[config.mk]
export PLATFORM = asap7
export DESIGN_NAME = regfile_wide_flat
export DESIGN_NICKNAME = d
export VERILOG_FILES = /design/src/rtl/regfile_wide_pkg.sv /design/src/rtl/regfile_wide_if.sv /design/src/rtl/regfile_sp.sv /design/src/rtl/regfile_wide.sv /design/src/flat_wrapper.sv
export SDC_FILE = /design/constraint.sdc
export NUM_CORES = 1
export LEC_CHECK = 0
export ABC_AREA = 1
export BUFFER_PORTS_ARGS = -buffer_cell BUFx2_ASAP7_75t_R
export CAP_MARGIN = 5
export CORE_MARGIN = 1
export CORE_UTILIZATION = 45
export CORNER = TC
export CTS_CLUSTER_DIAMETER = 10
export DETAILED_ROUTE_END_ITERATION = 8
export PLACE_DENSITY = 0.67
export SYNTH_ARGS = -nofsm -noshare
export SYNTH_HDL_FRONTEND = slang
export SYNTH_SLANG_ARGS = --single-unit
[constraint.sdc]
# times in ps, capacitances in fF
create_clock -name clk -period 400 [get_ports clk]
set_input_delay 80 -clock clk [delete_from_list [all_inputs] [get_ports clk]]
set_output_delay 80 -clock clk [all_outputs]
set_load 2 [all_outputs]
[src/rtl/regfile_wide_pkg.sv]
// Shared selectors, CPU-stats fields and stack helpers for the 65C2402 register file.
package regfile_wide_pkg;

   localparam int unsigned SEL_Z = 0;
   localparam int unsigned SEL_X = 1;
   localparam int unsigned SEL_Y = 2;
   localparam int unsigned SEL_A = 3;

   localparam logic       AB24 = 1'b1;
   localparam logic [2:0] R08  = 3'b001;

   localparam logic [15:0] SP_RST_DEF = 16'hFFFF;

   typedef enum logic [1:0] {
      SP_HOLD,
      SP_TXS,
      SP_PUSH,
      SP_PULL
   } sp_op_e;

   // A byte count of 0 means a single byte.
   function automatic logic [1:0] stk_dec(input logic [1:0] n);
      return (n == 2'd0) ? 2'd1 : n;
   endfunction

endpackage

[src/rtl/regfile_wide_if.sv]
// Control-FSM side bundle of the register file: register ports, stack control, stats load.
interface regfile_wide_if #(
   parameter int unsigned DW   = 8,
   parameter int unsigned NREG = 4,
   parameter int unsigned SW   = 8
);
   localparam int unsigned AW = $clog2(NREG);

   logic          reg_we;
   logic [AW-1:0] reg_src;
   logic [AW-1:0] reg_idx;
   logic [AW-1:0] reg_dst;
   logic [DW-1:0] dst;
   logic [DW-1:0] src;
   logic [DW-1:0] idx;
   logic [SW-1:0] S;
   logic          txs;
   logic          push;
   logic          pull;
   logic [1:0]    stk_n;
   logic          wrap;
   logic          wrap_clr;
   logic          stats_ld;
   logic [DW-1:0] stats_val;

   modport master (
      output reg_we, reg_src, reg_idx, reg_dst, dst,
      output txs, push, pull, stk_n, wrap_clr, stats_ld, stats_val,
      input  src, idx, S, wrap
   );

   modport slave (
      input  reg_we, reg_src, reg_idx, reg_dst, dst,
      input  txs, push, pull, stk_n, wrap_clr, stats_ld, stats_val,
      output src, idx, S, wrap
   );
endinterface

[src/rtl/regfile_sp.sv]
// Stack pointer: txs/push/pull priority, byte-count decode and sticky wrap flag.
module regfile_sp
   import regfile_wide_pkg::*;
#(
   parameter int unsigned   SW     = 8,
   parameter logic [SW-1:0] SP_RST = SP_RST_DEF[SW-1:0]
) (
   input  logic          clk,
   input  logic          rst_n,
   input  logic          txs,
   input  logic          push,
   input  logic          pull,
   input  logic [1:0]    stk_n,
   input  logic [SW-1:0] txs_val,
   input  logic          wrap_clr,
   output logic [SW-1:0] S,
   output logic          wrap
);
   sp_op_e        op;
   logic [SW-1:0] n;
   logic [SW:0]   dec;
   logic [SW:0]   inc;
   logic [SW-1:0] s_nxt;
   logic          wrap_set;

   always_comb begin
      op = SP_HOLD;
      if (txs)       op = SP_TXS;
      else if (push) op = SP_PUSH;
      else if (pull) op = SP_PULL;
   end

   // One guard bit each way: borrow on push, carry on pull.
   assign n   = {{(SW-2){1'b0}}, stk_dec(stk_n)};
   assign dec = {1'b0, S} - {1'b0, n};
   assign inc = {1'b0, S} + {1'b0, n};

   always_comb begin
      s_nxt    = S;
      wrap_set = 1'b0;
      case (op)
         SP_TXS:  s_nxt = txs_val;
         SP_PUSH: begin
            s_nxt    = dec[SW-1:0];
            wrap_set = dec[SW];
         end
         SP_PULL: begin
            s_nxt    = inc[SW-1:0];
            wrap_set = inc[SW];
         end
         default: ;
      endcase
   end

   always_ff @(posedge clk or negedge rst_n) begin
      if (!rst_n) begin
         S    <= SP_RST;
         wrap <= 1'b0;
      end else begin
         S    <= s_nxt;
         wrap <= wrap_set | (wrap & ~wrap_clr);
      end
   end

endmodule

[src/rtl/regfile_wide.sv]
// Parametrised register file for the 65C2402 core: general registers, two read ports,
// one write port with optional bypass, stats load into A, and the stack pointer.
module regfile_wide
   import regfile_wide_pkg::*;
#(
   parameter int unsigned   DW     = 8,
   parameter int unsigned   NREG   = 4,
   parameter int unsigned   SW     = 8,
   parameter logic [SW-1:0] SP_RST = SP_RST_DEF[SW-1:0],
   parameter bit            BYPASS = 1'b0,
   parameter int unsigned   A_SEL  = SEL_A
) (
   input logic           clk,
   input logic           rst_n,
   regfile_wide_if.slave bus
);
   localparam int unsigned   AW    = $clog2(NREG);
   localparam logic [AW-1:0] A_IDX = AW'(A_SEL);

   logic [DW-1:0] regs [NREG];
   logic [SW-1:0] txs_val;

   // stats_ld is applied last so it overrides a same-cycle write to A.
   always_ff @(posedge clk or negedge rst_n) begin
      if (!rst_n) begin
         regs <= '{default: '0};
      end else begin
         if (bus.reg_we)   regs[bus.reg_dst] <= bus.dst;
         if (bus.stats_ld) regs[A_IDX]       <= bus.stats_val;
      end
   end

   always_comb begin
      bus.src = regs[bus.reg_src];
      bus.idx = regs[bus.reg_idx];
      if (BYPASS && bus.reg_we) begin
         if (bus.reg_src == bus.reg_dst) bus.src = bus.dst;
         if (bus.reg_idx == bus.reg_dst) bus.idx = bus.dst;
      end
   end

   generate
      if (SW > DW) begin : g_txs_ext
         assign txs_val = {{(SW-DW){1'b0}}, bus.src};
      end else begin : g_txs_trunc
         assign txs_val = bus.src[SW-1:0];
      end
   endgenerate

   regfile_sp #(
      .SW     (SW),
      .SP_RST (SP_RST)
   ) u_sp (
      .clk      (clk),
      .rst_n    (rst_n),
      .txs      (bus.txs),
      .push     (bus.push),
      .pull     (bus.pull),
      .stk_n    (bus.stk_n),
      .txs_val  (txs_val),
      .wrap_clr (bus.wrap_clr),
      .S        (bus.S),
      .wrap     (bus.wrap)
   );

endmodule

[src/flat_wrapper.sv]
// flat-port wrapper written by rule: the top's interface ports become plain ports
module regfile_wide_flat import regfile_wide_pkg::*;
#(
   parameter int unsigned   DW     = 8,
   parameter int unsigned   NREG   = 4,
   parameter int unsigned   SW     = 8,
   parameter logic [SW-1:0] SP_RST = SP_RST_DEF[SW-1:0],
   parameter bit            BYPASS = 1'b0,
   parameter int unsigned   A_SEL  = SEL_A
)
  (clk, rst_n, bus_reg_we, bus_reg_src, bus_reg_idx, bus_reg_dst, bus_dst, bus_txs, bus_push, bus_pull, bus_stk_n, bus_wrap_clr, bus_stats_ld, bus_stats_val, bus_src, bus_idx, bus_S, bus_wrap);
  regfile_wide_if #(.DW(DW), .NREG(NREG), .SW(SW)) bus_i ();
  input logic clk;
  input logic rst_n;
  input wire logic [$bits(bus_i.reg_we)-1:0] bus_reg_we;
  input wire logic [$bits(bus_i.reg_src)-1:0] bus_reg_src;
  input wire logic [$bits(bus_i.reg_idx)-1:0] bus_reg_idx;
  input wire logic [$bits(bus_i.reg_dst)-1:0] bus_reg_dst;
  input wire logic [$bits(bus_i.dst)-1:0] bus_dst;
  input wire logic [$bits(bus_i.txs)-1:0] bus_txs;
  input wire logic [$bits(bus_i.push)-1:0] bus_push;
  input wire logic [$bits(bus_i.pull)-1:0] bus_pull;
  input wire logic [$bits(bus_i.stk_n)-1:0] bus_stk_n;
  input wire logic [$bits(bus_i.wrap_clr)-1:0] bus_wrap_clr;
  input wire logic [$bits(bus_i.stats_ld)-1:0] bus_stats_ld;
  input wire logic [$bits(bus_i.stats_val)-1:0] bus_stats_val;
  output wire logic [$bits(bus_i.src)-1:0] bus_src;
  output wire logic [$bits(bus_i.idx)-1:0] bus_idx;
  output wire logic [$bits(bus_i.S)-1:0] bus_S;
  output wire logic [$bits(bus_i.wrap)-1:0] bus_wrap;
  assign bus_i.reg_we = bus_reg_we;
  assign bus_i.reg_src = bus_reg_src;
  assign bus_i.reg_idx = bus_reg_idx;
  assign bus_i.reg_dst = bus_reg_dst;
  assign bus_i.dst = bus_dst;
  assign bus_i.txs = bus_txs;
  assign bus_i.push = bus_push;
  assign bus_i.pull = bus_pull;
  assign bus_i.stk_n = bus_stk_n;
  assign bus_i.wrap_clr = bus_wrap_clr;
  assign bus_i.stats_ld = bus_stats_ld;
  assign bus_i.stats_val = bus_stats_val;
  assign bus_src = bus_i.src;
  assign bus_idx = bus_i.idx;
  assign bus_S = bus_i.S;
  assign bus_wrap = bus_i.wrap;
  regfile_wide #(.DW(DW), .NREG(NREG), .SW(SW), .SP_RST(SP_RST), .BYPASS(BYPASS), .A_SEL(A_SEL)) u_core (.clk(clk), .rst_n(rst_n), .bus(bus_i));
endmodule
==> flow_metrics.py, run 1 <==
metrics = {
    "final_layout": {
        "fin_area_um2": 52.01,
        "instances_no_fill": 525,
        "nFillCells": 594,
        "num_antenna_cells": 0,
        "layout.nets": 486,
        "seqCellArea_um2": 15.54,
        "syn2layout_area_growth_pct": 15.25,
        "multi_input_area_um2": 24.76,
        "drive_gt1_share_pct": 21.41,
    },
    "synthesis": {
        "avgSynthCellArea_um2": 0.1220,
        "synthDominantCellAreaShare_pct": 34.44,
        "synthDistinctLibCells": 31,
        "synth-seq-cells": 41,
        "syn_area_um2": 45.13,
        "ys.flop_type": "DFFASRHQNx1",
        "yosysTopAreaCell": "DFFASRHQNx1",
        "ys_seq_area_share_pct": 34.44,
        "synth_area_leaders": "DFFASRHQNx1, AO21x1, NOR2x1, NAND2x1, INVx1",
        "yosysWarnings": 1,
        "synthTopCellsByCount": "AO21x1, INVx1, DFFASRHQNx1",
        "yosysMostFrequentCell": "AO21x1",
        "synth_cells": 370,
        "synthArstFlopShare_pct": 100.0,
    },
    "timing": {
        "hold_ws_ps": 39.19,
        "slew_violations": 0,
        "rsz0062_at_grt": "false",
        "finalHoldViolations": 0,
        "tightest_slew_ps": 215.3,
        "fmaxAchievable_mhz": 2975,
        "slew-limit-headroom_pct": 32.73,
        "tns_ps": 0,
        "fin_crit_ps": 336.2,
        "final.setup_skew_ps": 4.920,
        "finalCritPeriodShare_pct": 84.05,
        "setup_viol": 0,
    },
    "clock_tree": {
        "ctsHtreeMaxLevel": 2,
        "cts_sinks": 41,
        "path_clk_slew_ps": 42,
        "clockBufferDepth": 2,
        "cts_setup_buffers": 0,
        "cts_tree": "done",
        "insertion_delay_ps": 56,
        "cts_hold_buf": 0,
        "root_buffer": "BUFx2",
        "cts_made_buffers": 5,
        "cts_resized": 0,
    },
    "placed_design": {
        "place.gp.congestion": 0.5214,
        "dp.cells": 517,
        "place_hpwl_um": 759.6,
        "postPlaceCellArea_um2": 51.39,
        "io_buffers": 56,
    },
    "die": {
        "die_h_um": 12.01,
        "ios": 57,
        "die_area_um2": 144.3,
        "die_w_um": 12.01,
        "core_um2": 96.58,
        "start_util_pct": 46.72,
        "rows": 36,
    },
    "worst_hold_path": {
        "worstHoldStart": "bus_dst[2]",
        "holdCritPathClass": "input port to flip-flop",
    },
    "global_routing": {
        "grt_max_degree": 42,
        "gr-total-overflow": 0,
        "track_usage_pct": 8.084,
        "grt_pass1_wl_mm": 1.554,
        "grt_pass1_vias": 3384,
    },
    "drt": {
        "drcViolationCount": 0,
        "finalWirelength_um": 941,
        "final_antenna_net_count": 0,
        "wl_per_cell_um": 1.792,
        "vias": 3424,
        "drt_iter0_markers": 97,
        "dr.pass1.iters": 3,
        "viasPerCell": 6.522,
    },
    "power": {
        "power_frac_comb_pct": 43.0,
        "p_int_uw": 209.7,
        "power.leakage_nw": 31.39,
        "power.switching_uw": 157.1,
        "p_per_area_nw_per_um2": 7054,
        "power_frac_seq_pct": 40.3,
        "clkPwrFrac_pct": 16.7,
        "ir_drop_v": 0.002113,
        "power_switching_share_pct": 42.84,
    },
    "worst_setup_path": {
        "reg2reg_slack_ps": 85,
        "critPathSlowestCell": "INVx1",
        "r2r_cells": 8,
        "start_kind": "input port",
        "cp_cell_sequence": "BUFx2 > INVx1 > BUFx6f > AOI211x1 > OR2x2 > BUFx2",
        "reg2reg_from": "u_core.u_sp.S[1]",
        "max_stage_delay_ps": 41,
        "worstSetupPathType": "input port to output port",
        "crit_end": "bus_src[7]",
        "crit_arrival_ps": 256,
        "crit_top_cell": "BUFx2",
        "endpoint_kind": "output port",
        "reg2reg_to": "u_core.u_sp.S[6]",
        "critical_path.max_fanout": 11,
        "crit_start": "bus_reg_src[0]",
        "critPathRequiredTime_ps": 320,
    },
    "status": {
        "outcome": "complete, no violations",
    },
    "run": {
        "cap_violations": 0,
    },
}
-- layout make-up --
cell class                      instances  area share [%]
Clock buffer                            6          0.8410
Clock inverter                          2          0.3364
Inverter                               60           5.383
Multi-Input combinational cell        244           47.60
Sequential cell                        41           29.89
Tap cell                               72           4.037
Tie cell                               41           3.448
Timing Repair Buffer                   59           8.466
-- power groups by stage --
stage	Clock, mW	Combinational (mW)	Sequential (mW)
finish	0.0613	0.158	0.148
global route	0.0657	0.166	0.150
CTS	0.0623	0.158	0.148
detailed placement	0	0.158	0.151
global placement	0	0.156	0.151
floorplan	0	0.139	0.141
-- cell usage in the layout (no fill, tap or decap), types with 2 or more instances in the layout --
| cell type | n |
|---|---|
| NAND2x2 | 2 |
| AO221x1 | 8 |
| AND3x1 | 12 |
| DFFASRHQNx1 | 41 |
| OA211x2 | 2 |
| AOI22x1 | 2 |
| AOI211x1 | 2 |
| AOI21x1 | 19 |
| BUFx2 | 62 |
| OR4x1 | 2 |
| OAI21x1 | 20 |
| NAND3x1 | 4 |
| NOR2x1 | 40 |
| OA22x2 | 2 |
| INVx4 | 2 |
| INVx2 | 5 |
| OR3x1 | 9 |
| AO21x1 | 65 |
| OAI22x1 | 4 |
| TIEHIx1 | 41 |
| INVx1 | 54 |
| XNOR2x2 | 2 |
| XOR2x2 | 2 |
| FAx1 | 2 |
| BUFx3 | 2 |
| AND2x2 | 5 |
| NAND2x1 | 30 |
| OA21x2 | 8 |
-- sequential cells by signal (all words and copies together), names as in the netlist --
register,cells
u_core.u_sp.wrap,1
u_core.u_sp.S,8
u_core.regs,32
-- layer usage --
metal | global-route usage [%] | wire length [um]
M2 | 18.34 | 369
M4 | 2.281 | 72
M5 | 1.627 | 22
M6 | 0 | 0
M7 | 0 | 0
M3 | 16.99 | 478
-- critical path: cells and delay by family --
kind / cells / cell delay (ps)
compound gates: 1 / 26
simple gates: 1 / 30
buf+inv: 4 / 118
-- cells by family (layout without fill, tap and decap cells) --
family | Yosys count | in the layout | share of synthesized area [%]
AOI/OAI and AO/OA | 132 | 132 | 30.95
and+or+nand+nor | 106 | 106 | 21.58
buffers and inverters | 84 | 127 | 10.60
DFF | 41 | 41 | 34.44
xor gates and xnor gates | 4 | 4 | 1.422
adders and majority gates | 2 | 2 | 0.9047
other | 1 | 41 | 0.09693
-- worst min path at each step --
stage	end	slack [ps]	depth (start not counted)
CTS	u_core.regs[7]	39	2
finish	u_core.regs[26]	39	2
global route	u_core.regs[7]	35	2
floorplan	u_core.u_sp.S[0]	53	0
detailed placement	u_core.u_sp.wrap	73	2
global placement	u_core.u_sp.wrap	72	2
-- through the flow --
step	utilization, %	setup WS, ps	power (mW)
after global placement	53.22	66.93	0.3077
final	53.85	63.81	0.3668
after global routing	53.85	54.41	0.3818
after detailed placement	53.22	63.76	0.3094
after CTS	53.85	63.19	0.3685
after floorplan	-	95.83	0.2796
No activity file was read; power rests on OpenSTA's default activity.
==> inputs of run 2 (changes only) <==
ABC_AREA = 0   (was 1)
PLACE_DENSITY = 0.68   (was 0.67)
clock period = 330 ps   (was 400 ps; I/O delays follow)
==> run 2 against run 1 <==
Combinational power is 22% higher. Wire length is 8.6% lower. Via count is 5.7% lower. Largest power group unchanged. Clock skew is 1.1 ps higher. Clock-buffer cell count stayed put. Clock power is 18% higher. Synthesized area is 4.7% lower. Critical endpoint is now u_core.u_sp.S[6]. Non-clock buffer count is 5 higher. First-iteration DRC count is 42% lower. Setup slack worse by 43 ps.
==> flow_metrics.py, run 2 <==
metrics = {
    "synthesis": {
        "synth_area_leaders": "DFFASRHQNx1, AO21x1, NOR2x1, NAND2x1, OA211x2",
        "synth_cells": 344,
        "synth-seq-cells": 41,
        "syn_area_um2": 43.03,
        "synthDistinctLibCells": 34,
        "ys.flop_type": "DFFASRHQNx1",
        "avgSynthCellArea_um2": 0.1251,
        "yosysMostFrequentCell": "AO21x1",
        "synthDominantCellAreaShare_pct": 36.12,
        "ys_seq_area_share_pct": 36.12,
        "synthArstFlopShare_pct": 100.0,
        "yosysTopAreaCell": "DFFASRHQNx1",
        "synthTopCellsByCount": "AO21x1, DFFASRHQNx1, NOR2x1",
        "yosysWarnings": 1,
    },
    "global_routing": {
        "track_usage_pct": 7.750,
        "grt_pass1_vias": 3124,
        "grt_pass1_wl_mm": 1.419,
        "gr-total-overflow": 0,
        "grt_max_degree": 34,
    },
    "worst_setup_path": {
        "reg2reg_from": "u_core.u_sp.S[0]",
        "critical_path.max_fanout": 5,
        "r2r_cells": 8,
        "critPathRequiredTime_ps": 370,
        "crit_start": "u_core.u_sp.S[0]",
        "endpoint_kind": "flip-flop",
        "crit_arrival_ps": 350,
        "reg2reg_to": "u_core.u_sp.S[6]",
        "reg2reg_slack_ps": 20,
        "start_kind": "flip-flop",
        "worstSetupPathType": "flip-flop to flip-flop",
    },
    "die": {
        "die_h_um": 11.78,
        "start_util_pct": 46.84,
        "die_w_um": 11.78,
        "ios": 57,
        "core_um2": 91.85,
        "rows": 35,
        "die_area_um2": 138.7,
    },
    "drt": {
        "finalWirelength_um": 860,
        "vias": 3230,
        "drcViolationCount": 0,
        "viasPerCell": 6.434,
        "final_antenna_net_count": 0,
        "wl_m2_um": 325,
        "drt_iter0_markers": 56,
        "m3_wirelength_um": 430,
        "wl_m4_um": 79,
        "wl_per_cell_um": 1.713,
        "dr.pass1.iters": 5,
    },
    "clock_tree": {
        "cts_resized": 0,
        "cts_setup_buffers": 0,
        "clockBufferDepth": 2,
        "cts_sinks": 41,
        "cts_made_buffers": 5,
        "root_buffer": "BUFx2",
        "cts_hold_buf": 0,
        "cts_tree": "done",
        "ctsHtreeMaxLevel": 2,
        "insertion_delay_ps": 55,
        "path_clk_slew_ps": 43,
    },
    "placed_design": {
        "dp.cells": 494,
        "io_buffers": 56,
        "place.gp.congestion": 0.5274,
        "pre_cts_slack_ps": 19.05,
        "place_hpwl_um": 692.3,
    },
    "timing": {
        "slew-limit-headroom_pct": 46.69,
        "setup_viol": 0,
        "fin_ws_ps": 20.45,
        "fin_crit_ps": 309.6,
        "finalHoldViolations": 0,
        "fmaxAchievable_mhz": 3230,
        "hold_ws_ps": 22.98,
        "tightest_slew_ps": 170.6,
        "final.setup_skew_ps": 5.990,
        "finalCritPeriodShare_pct": 93.80,
        "rsz0062_at_grt": "false",
        "slew_violations": 0,
        "tns_ps": 0,
    },
    "power": {
        "power_frac_seq_pct": 40.9,
        "power.switching_uw": 174.3,
        "power.leakage_nw": 31.87,
        "clkPwrFrac_pct": 16.2,
        "ir_drop_v": 0.002355,
        "p_int_uw": 273.3,
        "power_frac_comb_pct": 42.9,
        "power_switching_share_pct": 38.94,
        "p_per_area_nw_per_um2": 8915,
    },
    "final_layout": {
        "largest_registers": "u_core.regs x32, u_core.u_sp.S x8, u_core.u_sp.wrap x1",
        "final_common_cell": "AO21x1",
        "final_util_pct": 54.67,
        "drive_gt1_share_pct": 31.25,
        "layout.nets": 465,
        "top_register": "u_core.regs",
        "largest_reg_flops": 32,
        "syn2layout_area_growth_pct": 16.71,
        "instances_no_fill": 502,
        "num_antenna_cells": 0,
        "final_cell_mix": "AO21x1, BUFx2, DFFASRHQNx1, TIEHIx1, NOR2x1",
    },
    "worst_hold_path": {
        "hold-path-cell-count": 2,
        "holdCritPathClass": "input port to flip-flop",
        "min_to": "u_core.regs[0]",
        "worstHoldStart": "bus_stats_val[0]",
    },
    "run": {
        "cap_violations": 0,
    },
    "status": {
        "outcome": "complete, no violations",
    },
}
[run 2: cell type report]
cell class                      instances  area [um^2]
Clock buffer                            6       0.4374
Clock inverter                          2       0.1750
Fill cell                             518        41.64
Inverter                               38        1.691
Multi-Input combinational cell        240        23.63
Sequential cell                        41        15.54
Tap cell                               70        2.041
Tie cell                               41        1.793
Timing Repair Buffer                   64        4.899
[run 2: cell families (layout without fill, tap and decap cells)]
kind of cell / Yosys count / after routing / share of synthesized area, %
buffers and inverters: 62 / 110 / 8.844
AO/OA/AOI/OAI: 124 / 124 / 29.58
flip-flops: 41 / 41 / 36.12
XOR/XNOR: 5 / 5 / 1.864
AND/OR/NAND/NOR: 109 / 109 / 22.53
other: 1 / 41 / 0.1017
adder cells (fa/ha/maj): 2 / 2 / 0.9488
[run 2: worst max-delay path, stage by stage, from the launching register on]
cell and delay (ps):
DFFASRHQNx1 77, INVx1 25, AO21x1 31, FAx1 32, AND5x1 51, XNOR2x2 27, AO21x1 21, OAI21x1 12
AOI221x1 18
[run 2: how the worst max path moves through the flow]
stage,slack (ps),to,cells past startpoint
6_report,20,u_core.u_sp.S[6],8
3_5_place_dp,19,u_core.u_sp.S[6],9
3_3_place_gp,26,u_core.u_sp.S[6],9
4_1_cts,20,bus_src[6],4
2_1_floorplan,30,u_core.u_sp.S[6],8
5_1_grt,10,u_core.u_sp.S[6],8
[run 2: layer usage]
| metal | share of wire, % | up-vias | global-route usage [%] |
|---|---|---|---|
| M5 | 2.9 | 0 | 1.846 |
| M7 | 0 | - | 0 |
| M6 | 0 | 0 | 0 |
| M3 | 50 | 187 | 16.49 |
| M2 | 38 | 1729 | 17.01 |
| M4 | 9.2 | 27 | 2.309 |
| M1 | - | 1287 | - |
[run 2: power groups by stage]
stage / Sequential (mW) / Clock, mW / Combinational [mW]
after floorplan: 0.178 / 0 / 0.160
after global placement: 0.187 / 0 / 0.190
after detailed placement: 0.187 / 0 / 0.192
after CTS: 0.183 / 0.0740 / 0.193
after global routing: 0.185 / 0.0780 / 0.202
final: 0.183 / 0.0726 / 0.192
[run 2: stage by stage]
stage	area [um^2]	power, mW
detailed placement	49.60	0.3791
global route	50.21	0.4650
global placement	49.60	0.3768
finish	50.21	0.4476
floorplan	44.78	0.3386
CTS	50.21	0.4494
==> inputs of run 3 (changes only) <==
==> constraint.sdc (replaced) <==
# times in ps, capacitances in fF
create_clock -name clk -period 330 [get_ports clk]
set_input_delay 49.5 -clock clk [delete_from_list [all_inputs] [get_ports clk]]
set_output_delay 49.5 -clock clk [all_outputs]
set_load 2 [all_outputs]
==> run 3 against run 2 <==
Highest routed layer unchanged. Power about the same. Largest cell class unchanged. Sequential cell count unchanged. Setup slack got worse by 0.71 ps.
==> flow_metrics.py, run 3 (synthesis results as in run 2) <==
metrics = {
    "power": {
        "power_frac_comb_pct": 42.6,
        "clkPwrFrac_pct": 16.5,
        "p_per_area_nw_per_um2": 8983,
        "power.leakage_nw": 31.32,
        "power_switching_share_pct": 39.13,
        "ir_drop_v": 0.002814,
        "power.switching_uw": 175.0,
        "p_int_uw": 272.2,
        "power_frac_seq_pct": 40.8,
    },
    "final_layout": {
        "drive_gt1_share_pct": 30.61,
        "largest_registers": "u_core.regs x32, u_core.u_sp.S x8, u_core.u_sp.wrap x1",
        "final_common_cell": "AO21x1",
        "top_register": "u_core.regs",
        "multi_input_area_um2": 23.63,
        "num_antenna_cells": 0,
        "largest_reg_flops": 32,
        "seqCellArea_um2": 15.54,
        "syn2layout_area_growth_pct": 15.72,
        "layout.nets": 461,
        "final_cell_mix": "AO21x1, BUFx2, DFFASRHQNx1, TIEHIx1, NOR2x1",
        "nFillCells": 531,
    },
    "clock_tree": {
        "clockBufferDepth": 2,
        "ctsHtreeMaxLevel": 2,
        "cts_hold_buf": 1,
        "cts_setup_buffers": 0,
        "cts_made_buffers": 5,
        "root_buffer": "BUFx2",
        "cts_tree": "done",
        "cts_sinks": 41,
        "path_clk_slew_ps": 42,
        "cts_resized": 0,
        "insertion_delay_ps": 56,
    },
    "die": {
        "core_um2": 91.85,
        "die_h_um": 11.78,
        "rows": 35,
        "ios": 57,
        "start_util_pct": 46.84,
        "die_area_um2": 138.7,
        "die_w_um": 11.78,
    },
    "drt": {
        "drcViolationCount": 0,
        "wl_m4_um": 80,
        "wl_per_cell_um": 1.715,
        "final_antenna_net_count": 0,
        "dr.pass1.iters": 4,
        "wl_m2_um": 328,
        "viasPerCell": 6.432,
        "finalWirelength_um": 854,
        "m3_wirelength_um": 423,
        "vias": 3203,
        "drt_iter0_markers": 76,
    },
    "timing": {
        "rsz0062_at_grt": "false",
        "finalHoldViolations": 0,
        "tightest_slew_ps": 145.6,
        "fin_ws_ps": 19.73,
        "slew-limit-headroom_pct": 54.51,
        "setup_viol": 0,
        "tns_ps": 0,
        "final.setup_skew_ps": 4.419,
        "fmaxAchievable_mhz": 3223,
        "fin_crit_ps": 310.3,
        "slew_violations": 0,
        "finalCritPeriodShare_pct": 94.02,
    },
    "worst_setup_path": {
        "reg2reg_slack_ps": 20,
        "reg2reg_from": "u_core.u_sp.S[0]",
        "crit_arrival_ps": 351,
        "endpoint_kind": "flip-flop",
        "start_kind": "flip-flop",
        "reg2reg_to": "u_core.u_sp.S[6]",
        "crit_start": "u_core.u_sp.S[0]",
        "crit_end": "u_core.u_sp.S[6]",
        "worstSetupPathType": "flip-flop to flip-flop",
        "r2r_cells": 8,
        "critical_path.max_fanout": 5,
        "critPathRequiredTime_ps": 371,
    },
    "global_routing": {
        "grt_pass1_vias": 3123,
        "track_usage_pct": 7.752,
        "gr-total-overflow": 0,
        "grt_pass1_wl_mm": 1.413,
        "grt_max_degree": 33,
    },
    "run": {
        "cap_violations": 0,
    },
    "placed_design": {
        "place_hpwl_um": 679.8,
        "pre_cts_slack_ps": 21.05,
        "io_buffers": 56,
        "place.gp.congestion": 0.5300,
    },
    "status": {
        "outcome": "complete, no violations",
    },
    "worst_hold_path": {
        "holdCritPathClass": "input port to async pin",
    },
}
-- run 3: cell types whose count changed in the layout (fill, tap and decap cells not counted) --
cell	before	now
BUFx2	62	63
BUFx6f	2	1
BUFx3	6	2
-- run 3: metrics by stage --
step | hold WS, ps | power (mW) | util [%] | instance area (um^2) | cells
2_1_floorplan | 22.83 | 0.3386 | - | 44.78 | 384
3_3_place_gp | 57.80 | 0.3747 | 53.46 | 49.11 | 489
3_5_place_dp | 57.65 | 0.3770 | 53.46 | 49.11 | 489
4_1_cts | 5.801 | 0.4485 | 54.21 | 49.79 | 498
5_1_grt | 3.864 | 0.4641 | 54.21 | 49.79 | 498
6_report | 4.094 | 0.4473 | 54.21 | 49.79 | 498
-- run 3: how the worst min path moves through the flow --
| stage | cells past startpoint | endpoint | slack, ps | startpoint |
|---|---|---|---|---|
| finish | 2 | u_core.u_sp.wrap | 4 | rst_n |
| global route | 2 | u_core.u_sp.wrap | 4 | rst_n |
| detailed placement | 1 | u_core.u_sp.wrap | 58 | rst_n |
| floorplan | 0 | u_core.u_sp.S[0] | 23 | rst_n |
| CTS | 2 | u_core.u_sp.wrap | 6 | rst_n |
| global placement | 1 | u_core.u_sp.wrap | 58 | rst_n |
-- run 3: worst max-delay path, cell delays in order (launching register included) --
cell and delay (ps):
DFFASRHQNx1 78, INVx1 26, AO21x1 31, FAx1 32, AND5x1 50, XNOR2x2 27
AO21x1 21, OAI21x1 13, AOI221x1 18
-- run 3: power groups by stage --
| stage | Sequential [mW] | Combinational (mW) | Clock (mW) |
|---|---|---|---|
| after detailed placement | 0.187 | 0.190 | 0 |
| after CTS | 0.183 | 0.191 | 0.0747 |
| final | 0.183 | 0.191 | 0.0739 |
| after floorplan | 0.178 | 0.160 | 0 |
| after global routing | 0.185 | 0.201 | 0.0782 |
| after global placement | 0.186 | 0.188 | 0 |
-- run 3: layout make-up --
cell class	instances	area share (%)
Multi-Input combinational cell	240	47.47
Sequential cell	41	31.22
Timing Repair Buffer	60	8.990
Tap cell	70	4.100
Tie cell	41	3.602
Inverter	38	3.397
Clock buffer	6	0.8785
Clock inverter	2	0.3514
-- run 3: per-layer routing --
layer | global-route usage, % | share of wire (%) | up-vias
M6 | 0 | 0 | 0
M2 | 17.19 | 38 | 1727
M5 | 1.694 | 2.6 | 0
M7 | 0 | 0 | -
M1 | - | - | 1279
M4 | 2.455 | 9.4 | 30
M3 | 16.33 | 50 | 167
